==> config.mk <==
export PLATFORM = ihp-sg13g2
export DESIGN_NAME = fft_io_streamer
export DESIGN_NICKNAME = d
export VERILOG_FILES = /design/src/rtl/fft_pkg.sv /design/src/rtl/fft_io_streamer_addr_bitrev.sv /design/src/rtl/fft_io_streamer.sv
export SDC_FILE = /design/constraint.sdc
export NUM_CORES = 1
export LEC_CHECK = 0
export BUFFER_PORTS_ARGS = -buffer_cell sg13g2_buf_2
export CAP_MARGIN = 10
export CORE_ASPECT_RATIO = 0.75
export CORE_MARGIN = 17
export CORE_UTILIZATION = 37
export CTS_CLUSTER_SIZE = 6
export DETAILED_ROUTE_END_ITERATION = 16
export PLACE_DENSITY_LB_ADDON = 0.1
export SYNTH_ARGS = -nofsm -noshare
export SYNTH_HDL_FRONTEND = slang
export SYNTH_SLANG_ARGS = --single-unit
==> constraint.sdc <==
create_clock -name clk -period 3.15 [get_ports clk]
set_input_delay 0.4725 -clock clk [delete_from_list [all_inputs] [get_ports clk]]
set_output_delay 0.4725 -clock clk [all_outputs]
set_load 0.01 [all_outputs]
==> src/rtl/fft_pkg.sv <==
// ---------------------------------------------------------------------------
// fft_pkg
// Shared types and helpers for the FFT IO streamer.
//   state_t            : streamer FSM states
//   WORD_SIZE_DEFAULT  : default bits per real/imag part
//   SAMPLE_W_DEFAULT   : default complex sample width {re,im}
//   BITREV_MAX_W       : widest address the bitrev() helper handles
//   bitrev(addr, aw)   : reverse the low aw bits of addr
// ---------------------------------------------------------------------------
package fft_pkg;

    typedef enum logic [2:0] {
        ST_LOAD    = 3'd0,
        ST_KICK    = 3'd1,
        ST_WAIT    = 3'd2,
        ST_FETCH   = 3'd3,
        ST_CAPTURE = 3'd4,
        ST_EMIT    = 3'd5
    } state_t;

    localparam int WORD_SIZE_DEFAULT = 16;
    localparam int SAMPLE_W_DEFAULT  = 2 * WORD_SIZE_DEFAULT;
    localparam int BITREV_MAX_W      = 16;

    // Bits at or above aw are returned as zero.
    function automatic logic [BITREV_MAX_W-1:0] bitrev(input logic [BITREV_MAX_W-1:0] addr,
                                                        input int aw);
        logic [BITREV_MAX_W-1:0] r;
        r = '0;
        for (int i = 0; i < BITREV_MAX_W; i++) begin
            if (i < aw) r[i] = addr[aw-1-i];
        end
        return r;
    endfunction

endpackage

==> src/rtl/fft_io_streamer_addr_bitrev.sv <==
// ---------------------------------------------------------------------------
// addr_bitrev
// Combinational AW-bit address bit reversal.
//   addr : natural-order address
//   rev  : addr with its AW bits mirrored
// ---------------------------------------------------------------------------
module addr_bitrev
    import fft_pkg::*;
#(
    parameter int AW = 5
) (
    input  logic [AW-1:0] addr,
    output logic [AW-1:0] rev
);

    logic [BITREV_MAX_W-1:0] wide;

    assign wide = bitrev(BITREV_MAX_W'(addr), AW);
    assign rev  = wide[AW-1:0];

endmodule

==> src/rtl/fft_io_streamer.sv <==
// ---------------------------------------------------------------------------
// fft_io_streamer
// IO-side master of the sample RAM. Loads N input samples (two per RAM
// write), pulses fft_start, waits for fft_done, then reads the N results
// back in natural order and emits them as a stream. One frame in flight.
// Ports:
//   clk, reset                 : clock, async active-high reset
//   in_valid/in_ready/in_sample: input sample stream
//   out_valid/out_ready/out_sample : result stream
//   fft_start (out), fft_busy/fft_done (in) : FFT engine control
//   io_wr_en, io_wr_address1/2, io_wr_sample1/2 : RAM pair write
//   io_rd_address1/2 (out), io_rd_sample1/2 (in) : RAM pair read, 1-cycle latency
//   frame_busy                 : high unless idle in LOAD with nothing buffered
//   state_dbg                  : current FSM state
// Handshake: a transfer happens on a rising clk edge where valid and ready
// are both high; a source holds valid and its data stable until that edge.
// ---------------------------------------------------------------------------
module fft_io_streamer
    import fft_pkg::*;
#(
    parameter int N             = 32,
    parameter int word_size     = WORD_SIZE_DEFAULT,
    parameter int address_width = $clog2(N),
    parameter bit BIT_REVERSE   = 1'b1
) (
    input  logic                     clk,
    input  logic                     reset,
    input  logic                     in_valid,
    output logic                     in_ready,
    input  logic [2*word_size-1:0]   in_sample,
    output logic                     out_valid,
    input  logic                     out_ready,
    output logic [2*word_size-1:0]   out_sample,
    output logic                     fft_start,
    input  logic                     fft_busy,
    input  logic                     fft_done,
    output logic                     io_wr_en,
    output logic [address_width-1:0] io_wr_address1,
    output logic [address_width-1:0] io_wr_address2,
    output logic [2*word_size-1:0]   io_wr_sample1,
    output logic [2*word_size-1:0]   io_wr_sample2,
    output logic [address_width-1:0] io_rd_address1,
    output logic [address_width-1:0] io_rd_address2,
    input  logic [2*word_size-1:0]   io_rd_sample1,
    input  logic [2*word_size-1:0]   io_rd_sample2,
    output logic                     frame_busy,
    output state_t                   state_dbg
);

    localparam int SW = 2 * word_size;
    localparam int AW = address_width;

    state_t          state, state_next;
    logic [AW-1:0]   in_count;
    logic [AW-1:0]   m_count;
    logic [AW-1:0]   m_next;
    logic            sel;
    logic [SW-1:0]   hold;
    logic [SW-1:0]   buf0, buf1;
    logic [AW-1:0]   rd_addr1, rd_addr2;

    logic            accept, wr_fire, out_fire, last_in, last_pair;
    logic [AW-1:0]   nat1, nat2, rev1, rev2;

    assign accept    = in_valid & in_ready;
    assign out_fire  = out_valid & out_ready;
    assign last_in   = (in_count == AW'(N - 1));
    assign last_pair = (m_count == AW'(N / 2 - 1));
    assign m_next    = m_count + AW'(1);

    // Pair slot of the sample being accepted: even index and its odd partner.
    assign nat1 = {in_count[AW-1:1], 1'b0};
    assign nat2 = {in_count[AW-1:1], 1'b1};

    addr_bitrev #(.AW(AW)) u_rev1 (.addr(nat1), .rev(rev1));
    addr_bitrev #(.AW(AW)) u_rev2 (.addr(nat2), .rev(rev2));

    // Next-state logic
    always_comb begin
        state_next = state;
        case (state)
            ST_LOAD:    if (accept && last_in) state_next = ST_KICK;
            ST_KICK:    state_next = ST_WAIT;
            ST_WAIT:    if (fft_done) state_next = ST_FETCH;
            ST_FETCH:   state_next = ST_CAPTURE;
            ST_CAPTURE: state_next = ST_EMIT;
            ST_EMIT:    if (out_fire && sel) state_next = last_pair ? ST_LOAD : ST_FETCH;
            default:    state_next = ST_LOAD;
        endcase
    end

    // Outputs. in_ready is gated by reset so nothing is accepted while the
    // register file is still being held in reset.
    always_comb begin
        in_ready       = (state == ST_LOAD) && !fft_busy && !reset;
        wr_fire        = accept && in_count[0];
        io_wr_en       = wr_fire;
        io_wr_address1 = '0;
        io_wr_address2 = '0;
        io_wr_sample1  = '0;
        io_wr_sample2  = '0;
        if (wr_fire) begin
            io_wr_address1 = BIT_REVERSE ? rev1 : nat1;
            io_wr_address2 = BIT_REVERSE ? rev2 : nat2;
            io_wr_sample1  = hold;
            io_wr_sample2  = in_sample;
        end
        fft_start  = (state == ST_KICK);
        out_valid  = (state == ST_EMIT);
        out_sample = '0;
        if (state == ST_EMIT) out_sample = sel ? buf1 : buf0;
        frame_busy = !((state == ST_LOAD) && (in_count == '0));
    end

    assign io_rd_address1 = rd_addr1;
    assign io_rd_address2 = rd_addr2;
    assign state_dbg      = state;

    always_ff @(posedge clk or posedge reset) begin
        if (reset) begin
            state    <= ST_LOAD;
            in_count <= '0;
            m_count  <= '0;
            sel      <= 1'b0;
            hold     <= '0;
            buf0     <= '0;
            buf1     <= '0;
            rd_addr1 <= '0;
            rd_addr2 <= '0;
        end else begin
            state <= state_next;
            if (accept) begin
                // N is a power of two, so the counter wraps to 0 on the last sample.
                in_count <= in_count + AW'(1);
                if (!in_count[0]) hold <= in_sample;
            end
            // Read addresses are loaded on entry to FETCH and then held.
            if (state == ST_WAIT && fft_done) begin
                m_count  <= '0;
                rd_addr1 <= AW'(0);
                rd_addr2 <= AW'(1);
            end
            if (state == ST_CAPTURE) begin
                buf0 <= io_rd_sample1;
                buf1 <= io_rd_sample2;
                sel  <= 1'b0;
            end
            if (state == ST_EMIT && out_fire) begin
                if (!sel) begin
                    sel <= 1'b1;
                end else begin
                    sel <= 1'b0;
                    if (last_pair) begin
                        m_count <= '0;
                    end else begin
                        m_count  <= m_next;
                        rd_addr1 <= {m_next[AW-2:0], 1'b0};
                        rd_addr2 <= {m_next[AW-2:0], 1'b1};
                    end
                end
            end
        end
    end

endmodule

==> flow_summary_export.csv, run 1 <==
group,metric,value,unit
yosys,synth_seq_cells,120,
yosys,yosysSeqAreaShare,0.568,
final_layout,drive_gt1_frac,0.348,
detailed_routing,viasPerCell,5.48,
die,die_h,179,um
worst_setup_path,rr_endpoint,"buf0[23]",
global_routing,grt_max_degree,17,
worst_setup_path,reg2reg_depth,6,
detailed_routing,wl_metal3,10.3,mm
detailed_routing,metal4_length,132,um
timing,setup_viol,0,
timing,finalHoldViolCount,0,
placed_design,globalplace.congestion,0.580,
clocking,post-cts-setup-buffers,0,
worst_setup_path,crit_fanout,8,
worst_setup_path,slowest_stage,"and4_1",
clocking,ctsResizeCount,0,
detailed_routing,dr_total_vias,4359,
clocking,path_clk_slew,0.02,ns
clocking,hold_buffers,0,
global_routing,antenna_found_initial,0,
outcome,violations,"max-fanout violations",
detailed_routing,dr.pass1.iters,4,
die,tap_cells,0,
clocking,clock_latency,0.37,ns
final_layout,layout.nets,892,
global_routing,grt_pass1_wl,34.5,mm
timing,min_period_over_period,0.729,
hold_path,hold_class,"reg -> reg",
timing,slew_headroom,0.882,
worst_setup_path,r2r_start,"state_dbg[2]",
clocking,cts_num_sinks,120,
global_routing,grt_util_all_layers,0.0745,
worst_setup_path,worstSetupStartpointType,"flip-flop",
die,die_width,227,um
worst_setup_path,crit_top_cell,"buf_1",
yosys,syn_nets,599,
worst_setup_path,r2r_slack,1.52,ns
timing,worst_pin_slew,0.296,ns
worst_setup_path,critical_path_buf_inv_count,4,
clocking,cts_root_buf,"buf_8",
worst_setup_path,critPathMaxStageDelay,0.28,ns
clocking,cts_buffers,49,
yosys,synth_cells,497,
hold_path,worstHoldStart,"io_rd_address1[0]",
die,ios,226,
detailed_routing,drtAntennaViolNets,0,
timing,totalNegativeSetupSlack,0,ns
detailed_routing,drc,0,
clocking,htreeDepth,5,
detailed_routing,wl_per_cell,29.0,um
placed_design,dp_hpwl,18.3,mm
worst_setup_path,critPathCaptureType,"output port",
final_layout,diodes,0,
yosys,ys_warn_count,1,
timing,fmax,435,MHz
detailed_routing,wl_metal2,12.7,mm
yosys,avgSynthCellArea,20.8,um2
detailed_routing,totalWireLength,23.1,mm
hold_path,holdPathEnd,"io_rd_address1[0]",
pwr,p_leak,928,nW
clocking,cts_tree,"done",
worst_setup_path,crit_chain,"nor3_2, and4_1, buf_1, buf_1, buf_1, and2_1, buf_2",
hold_path,hold_depth,1,
die,fp.coreArea,26900,um2
pwr,powerDensity,472,nW/um2
run,cap_violations,0,
die,dieArea,40600,um2
timing,min_period,2.30,ns
die,rows,37,
detailed_routing,drtIter0Drc,188,
placed_design,portBuffers,224,
worst_setup_path,critPathLaunch,"state_dbg[1]",
worst_setup_path,worstPathArrival,1.82,ns
pwr,peakVddDrop,7690,uV
die,initial_utilization,0.385,
timing,rsz0062_at_grt,"no",
worst_setup_path,required,2.68,ns
timing,finalClockSkew,0.00368,ns
timing,drv_fanout,1,
pwr,power.total,6.53,mW
yosys,synth_cell_types,29,
clocking,clk_path_buf_depth,3,
worst_setup_path,crit_family,"buffers and inverters",
detailed_routing,top_layer_used,"Metal4",
final_layout,syn_to_final_growth,33.6,%
global_routing,grt-ovfl-total,0,
outcome,outcome,"finished, violations left",
worst_setup_path,critPathKind,"reg -> out",
yosys,syn_area,10400,um2
global_routing,grt_pass1_vias,4933,
timing,slew_violations,0,
[cells in the final DEF (no fill, tap or decap)]
cell | netlist | layout
nand3b_1 | 2 | 2
buf_2 | 13 | 226
a22oi_1 | 1 | 1
and2_1 | 71 | 71
buf_8 | 3 | 33
nor2_1 | 11 | 11
a21oi_1 | 33 | 33
nor2b_1 | 1 | 1
tielo | 1 | 1
nand4_1 | 3 | 3
nor3_1 | 2 | 2
buf_1 | 21 | 58
buf_16 | 4 | 16
nor3_2 | 1 | 1
mux2_1 | 96 | 96
or2_1 | 2 | 2
dfrbpq_1 | 120 | 120
nand2b_1 | 36 | 36
nand3_1 | 6 | 6
nor4_1 | 1 | 1
xor2_1 | 4 | 4
nand2_1 | 36 | 36
and4_1 | 1 | 1
a21oi_2 | 1 | 1
inv_1 | 5 | 13
xnor2_1 | 4 | 4
o21ai_1 | 2 | 2
a21o_1 | 15 | 15
[logic make-up after synthesis]
group                  after synthesis  synth area share
buffers and inverters               47            0.0545
AO/OA/AOI/OAI                       52            0.0515
flip-flops                         120             0.568
XOR/XNOR                             8            0.0112
AND/OR/NAND/NOR                    173             0.146
multiplexers                        96             0.168
other                                1          0.000701
[registers in the layout, summed over array words and instances, names as in the netlist]
name	count
in_count	5
io_rd_address2	5
buf0	32
state_dbg	3
io_rd_address1	5
hold	32
buf1	32
sel	1
m_count	5
[worst max path at each step]
stage	cells after the start	endpoint
2_1_floorplan	1	buf0[0]
3_3_place_gp	8	io_wr_sample2[5]
3_5_place_dp	8	io_wr_sample2[6]
4_1_cts	7	io_wr_sample2[6]
5_1_grt	7	io_wr_sample1[9]
6_report	7	io_wr_sample1[9]
[final cells by class]
cell class                      instances  area [um2]
Sequential cell                       120        5880
Clock inverter                          8        43.5
Clock buffer                           49        1500
Fill cell                            1503       13100
Inverter                                5        27.2
Multi-Input combinational cell        329        3900
Timing Repair Buffer                  284        2470
Tie cell                                1        7.26
[routing by layer]
metal,GRT usage,vias up
Metal5,0,-
Metal2,0.183,1990
Metal4,0,0
Metal1,-,2350
Metal3,0.122,19
[power breakdown]
group	internal [mW]	switching, mW	total, mW
registers	3.00	0.236	3.24
clock network	1.51	0.590	2.10
logic	0.699	0.493	1.19
[metrics by stage]
stage | util | hold WS, ns | cells | worst slack [ns] | instance area, um2
after CTS | 0.514 | 0.267 | 796 | 0.827 | 13800
after global placement | 0.456 | 0.262 | 739 | 1.09 | 12300
after global routing | 0.514 | 0.264 | 796 | 0.694 | 13800
after detailed placement | 0.456 | 0.267 | 739 | 1.02 | 12300
final | 0.514 | 0.268 | 796 | 0.853 | 13800
after floorplan | - | 0.259 | 497 | 0.414 | 10400
[synthesized netlist by cell type]
cell type,n,area [um2]
nor3_2,1,16.3
nor3_1,2,18.1
and4_1,1,14.5
nor4_1,1,10.9
tielo,1,7.26
dfrbpq_1,120,5880
nand3_1,6,54.4
a21oi_2,1,14.5
nand2b_1,36,327
and2_1,71,644
nand2_1,36,261
buf_4,1,14.5
nand3b_1,2,25.4
o21ai_1,2,18.1
xor2_1,4,58.1
inv_1,5,27.2
a21o_1,15,191
or2_1,2,18.1
nor2b_1,1,9.07
a22oi_1,1,10.8
buf_1,21,152
buf_8,3,70.8
xnor2_1,4,58.1
buf_2,13,118
a21oi_1,33,299
mux2_1,96,1740
nand4_1,3,32.7
nor2_1,11,79.8
buf_16,4,181
Power figures use the tool's default switching activity.
==> inputs of run 2 (changes only) <==
==> constraint.sdc (replaced) <==
create_clock -name clk -period 2.2 [get_ports clk]
set_input_delay 0.33 -clock clk [delete_from_list [all_inputs] [get_ports clk]]
set_output_delay 0.33 -clock clk [all_outputs]
set_load 0.01 [all_outputs]
==> flow_summary_export.csv, run 2 (synthesis results as in run 1) <==
group,metric,value,unit
outcome,outcome,"finished, violations left",
outcome,violations,"max-fanout violations",
hold_path,hold_depth,2,
global_routing,grt_pass1_wl,34.9,mm
hold_path,hold_class,"in -> reg",
detailed_routing,wl_metal2,13.0,mm
die,ios,226,
detailed_routing,totalWireLength,23.2,mm
final_layout,final_common_cell,"buf_2",
global_routing,antenna_found_initial,0,
clocking,clock_latency,0.37,ns
final_layout,reg_top3,"buf0: 32 flops, buf1: 32 flops, hold: 32 flops",
hold_path,worstHoldStart,"io_rd_sample1[6]",
timing,min_period_over_period,0.904,
die,die_width,227,um
clocking,htreeDepth,5,
die,initial_utilization,0.385,
detailed_routing,drc,0,
final_layout,syn_to_final_growth,34.8,%
detailed_routing,drtIter0Drc,191,
timing,drv_fanout,1,
final_layout,fin_util,0.518,
worst_setup_path,crit_top_cell,"buf_1",
global_routing,grt-ovfl-total,0,
detailed_routing,wl_metal3,10.0,mm
worst_setup_path,crit_chain,"nor3_2, and4_2, buf_1, buf_1, and2_1, buf_2",
worst_setup_path,critical_path_buf_inv_count,3,
hold_path,holdPathEnd,"buf0[6]",
clocking,hold_buffers,0,
final_layout,diodes,0,
detailed_routing,metal4_length,163,um
final_layout,mostFrequentLayoutCells,"buf_2 (225), dfrbpq_1 (120), mux2_1 (96), buf_1 (73), and2_1 (71)",
detailed_routing,dr.pass1.iters,4,
clocking,cts_num_sinks,120,
timing,fmax,503,MHz
die,rows,37,
timing,slew_headroom,0.906,
placed_design,globalplace.congestion,0.581,
die,tap_cells,0,
die,die_h,179,um
worst_setup_path,critPathCaptureType,"output port",
detailed_routing,dr_total_vias,4575,
worst_setup_path,crit_fanout,8,
clocking,cts_buffers,49,
final_layout,layout.nets,907,
worst_setup_path,critPathMaxStageDelay,0.28,ns
detailed_routing,viasPerCell,5.64,
worst_setup_path,crit_cells,6,
worst_setup_path,required,1.87,ns
worst_setup_path,reg2reg_depth,7,
placed_design,pre_cts_ws,0.492,ns
detailed_routing,wl_per_cell,28.7,um
clocking,path_clk_slew,0.02,ns
timing,fin_ws,0.210,ns
pwr,p_leak,920,nW
timing,totalNegativeSetupSlack,0,ns
worst_setup_path,r2r_start,"state_dbg[1]",
die,fp.coreArea,26900,um2
final_layout,fill_cells,1506,
final_layout,drive_gt1_frac,0.344,
global_routing,grt_max_degree,17,
global_routing,grt_util_all_layers,0.0753,
clocking,cts_root_buf,"buf_8",
worst_setup_path,slowest_stage,"and4_2",
run,cap_violations,0,
clocking,cts_tree,"done",
timing,finalClockSkew,0.0147,ns
timing,worst_pin_slew,0.236,ns
timing,finalHoldViolCount,0,
placed_design,portBuffers,224,
pwr,powerDensity,673,nW/um2
worst_setup_path,rr_endpoint,"hold[21]",
detailed_routing,drtAntennaViolNets,0,
die,dieArea,40600,um2
timing,rsz0062_at_grt,"no",
timing,fin_hold_ws,0.156,ns
worst_setup_path,worstPathArrival,1.66,ns
placed_design,dp_hpwl,18.5,mm
worst_setup_path,r2r_slack,0.69,ns
worst_setup_path,crit_family,"simple AND/OR/NAND/NOR gates",
timing,setup_viol,0,
global_routing,grt_pass1_vias,4926,
worst_setup_path,worstSetupStartpointType,"flip-flop",
placed_design,dpl_cell_area,12400,um2
final_layout,final_area,14000,um2
pwr,peakVddDrop,22200,uV
timing,min_period,1.99,ns
clocking,clk_path_buf_depth,3,
worst_setup_path,critPathKind,"reg -> out",
timing,slew_violations,0,
run 2: changes by cell type in the layout (fill, tap and decap cells not counted), sizes merged:
cell	previous run	this run
buf	333	348
run 2: per-stage QoR:
| step | power [mW] | instances |
|---|---|---|
| final | 9.39 | 811 |
| after global routing | 9.81 | 811 |
| after CTS | 9.44 | 805 |
| after detailed placement | 6.40 | 748 |
| after global placement | 6.37 | 748 |
| after floorplan | 5.89 | 497 |
run 2: worst max path at each step:
stage / from / to
global placement: reset / io_wr_sample1[5]
CTS: state_dbg[1] / io_wr_sample2[22]
floorplan: reset / buf0[0]
detailed placement: reset / io_wr_sample2[22]
global route: state_dbg[1] / io_wr_sample2[22]
finish: state_dbg[1] / io_wr_sample2[22]
run 2: cell type report:
class / instances / area, um2 / area share
Clock inverter: 8 / 43.5 / 0.00312
Tie cell: 1 / 7.26 / 0.000520
Sequential cell: 120 / 5880 / 0.421
Multi-Input combinational cell: 329 / 3900 / 0.280
Timing Repair Buffer: 299 / 2590 / 0.185
Clock buffer: 49 / 1500 / 0.108
Inverter: 5 / 29.0 / 0.00208
run 2: power by group:
| part | switching (mW) | total (mW) | internal [mW] |
|---|---|---|---|
| clock network | 0.833 | 2.99 | 2.16 |
| registers | 0.344 | 4.64 | 4.29 |
| logic | 0.726 | 1.75 | 1.03 |
| total | 1.90 | 9.39 | 7.48 |
run 2: repair_timing:
| action | 4_1_cts | 5_1_grt |
|---|---|---|
| setup buffers | 0 | 6 |
| endpoints found under the setup margin | 0 | 25 |
| gates resized for setup | 0 | 1 |
run 2: layer usage:
metal	vias up	part of all wire	global-route usage
Metal1	2382	-	-
Metal2	2145	0.56	0.190
Metal3	48	0.43	0.119
Metal4	0	0.0070	0
Metal5	-	0	0
==> inputs of run 3 (changes only) <==
--- a/config.mk
+++ b/config.mk
@@ -9,7 +9,7 @@
 export CAP_MARGIN = 10
 export CORE_ASPECT_RATIO = 0.75
 export CORE_MARGIN = 17
-export CORE_UTILIZATION = 37
+export CORE_UTILIZATION = 40
 export CTS_CLUSTER_SIZE = 6
 export DETAILED_ROUTE_END_ITERATION = 16
 export PLACE_DENSITY_LB_ADDON = 0.1
==> flow_summary_export.csv, run 3 (synthesis results as in run 1) <==
group,metric,value,unit
die,fp.coreArea,25200,um2
global_routing,grt_pass1_vias,4960,
worst_setup_path,r2r_slack,0.70,ns
clocking,hold_buffers,0,
die,die_width,220,um
global_routing,grt_pass1_wl,35.1,mm
worst_setup_path,r2r_start,"state_dbg[0]",
die,initial_utilization,0.411,
final_layout,syn_to_final_growth,34.2,%
clocking,clk_path_buf_depth,3,
worst_setup_path,critPathCaptureType,"output port",
detailed_routing,drtIter0Drc,142,
final_layout,drive_gt1_frac,0.362,
placed_design,dp.cells,742,
worst_setup_path,worstPathArrival,1.62,ns
global_routing,antenna_found_initial,0,
detailed_routing,dr.pass1.iters,4,
timing,finalHoldViolCount,0,
placed_design,dp_hpwl,18.3,mm
worst_setup_path,required,1.87,ns
hold_path,holdPathEnd,"buf0[18]",
clocking,clock_latency,0.36,ns
final_layout,layout.nets,895,
timing,rsz0062_at_grt,"no",
worst_setup_path,reg2reg_depth,7,
pwr,p_leak,819,nW
clocking,cts_num_sinks,120,
hold_path,hold_class,"in -> reg",
worst_setup_path,rr_endpoint,"io_rd_address2[2]",
detailed_routing,totalWireLength,22.9,mm
pwr,powerDensity,674,nW/um2
timing,min_period_over_period,0.888,
placed_design,portBuffers,224,
detailed_routing,dr_total_vias,4440,
timing,setup_viol,0,
timing,finalClockSkew,0.00564,ns
hold_path,hold_depth,2,
timing,totalNegativeSetupSlack,0,ns
global_routing,grt_busiest_layer,"Metal2",
timing,worst_pin_slew,0.408,ns
timing,min_period,1.95,ns
pwr,peakVddDrop,7070,uV
clocking,path_clk_slew,0.02,ns
global_routing,grt_util_all_layers,0.0796,
final_layout,mostFrequentLayoutCells,"buf_2 (235), dfrbpq_1 (120), mux2_1 (96), and2_1 (71), buf_1 (50)",
outcome,violations,"max-fanout violations",
global_routing,use_metal2,0.197,
run,cap_violations,0,
timing,slew_violations,0,
die,dieArea,38100,um2
detailed_routing,drtAntennaViolNets,0,
timing,fmax,512,MHz
global_routing,grt-ovfl-total,0,
timing,drv_fanout,1,
hold_path,worstHoldStart,"io_rd_sample1[18]",
detailed_routing,wl_per_cell,28.6,um
clocking,htreeDepth,5,
die,ios,226,
clocking,post-cts-setup-buffers,0,
detailed_routing,viasPerCell,5.56,
final_layout,fin_cells,799,
placed_design,globalplace.congestion,0.566,
worst_setup_path,crit_fanout,8,
clocking,ctsResizeCount,0,
final_layout,diodes,0,
timing,slew_headroom,0.837,
clocking,cts_buffers,49,
die,die_h,173,um
final_layout,final_area,13900,um2
outcome,outcome,"finished, violations left",
clocking,cts_root_buf,"buf_8",
final_layout,reg_top3,"buf0: 32 flops, buf1: 32 flops, hold: 32 flops",
worst_setup_path,worstSetupStartpointType,"flip-flop",
final_layout,final_common_cell,"buf_2",
global_routing,metal4_usage,0,
global_routing,grtUsagemetal3,0.128,
global_routing,grt_max_degree,17,
detailed_routing,drc,0,
placed_design,dpl_cell_area,12400,um2
die,rows,36,
clocking,cts_tree,"done",
die,tap_cells,0,
worst_setup_path,critPathKind,"reg -> out",
==> run 3: cell types whose count changed in the layout (fill, tap and decap cells not counted), sizes merged <==
cell and change:
buf -12
==> run 3: routing by layer <==
metal   vias up  routed length, um
Metal5        -                  0
Metal4        0                107
Metal3       26               9920
Metal2     2062              12800
Metal1     2352                  -
==> run 3: how the worst max path moves through the flow <==
| stage | start | endpoint | slack, ns | cells past startpoint |
|---|---|---|---|---|
| 3_5_place_dp | reset | io_wr_sample1[5] | 0.49 | 8 |
| 5_1_grt | state_dbg[0] | out_sample[4] | 0.08 | 6 |
| 2_1_floorplan | reset | buf0[0] | 0.61 | 1 |
| 4_1_cts | state_dbg[0] | out_sample[4] | 0.17 | 6 |
| 3_3_place_gp | reset | io_wr_sample1[9] | 0.56 | 8 |
| 6_report | state_dbg[0] | out_sample[4] | 0.25 | 6 |
==> run 3: final cells by class <==
class / instances / area (um2)
clock inverter: 8 / 43.5
multi-input combinational: 329 / 3900
inverter: 5 / 29.0
timing repair buffer: 287 / 2530
tie: 1 / 7.26
clock buffer: 49 / 1500
sequential: 120 / 5880
fill: 1367 / 11300
==> run 3: where the power goes <==
part	internal (mW)	switching, mW	total (mW)
Clock	2.16	0.836	3.00
Combinational	1.02	0.712	1.73
Sequential	4.29	0.354	4.65
Total	7.47	1.90	9.37
==> run 3: critical path, stage by stage, from the launching register on <==
cell and delay [ns]:
dfrbpq_1 0.18, buf_1 0.15, nand3b_1 0.29, buf_1 0.21, buf_1 0.19, a21oi_1 0.12
buf_2 0.11
==> run 3: metrics by stage <==
step | util | power [mW] | hold slack [ns] | worst slack [ns]
4_1_cts | 0.551 | 9.44 | 0.139 | 0.170
3_3_place_gp | 0.490 | 6.36 | 0.264 | 0.556
3_5_place_dp | 0.490 | 6.41 | 0.277 | 0.488
5_1_grt | 0.551 | 9.78 | 0.134 | 0.0784
6_report | 0.551 | 9.37 | 0.163 | 0.246
2_1_floorplan | - | 5.89 | 0.259 | 0.610
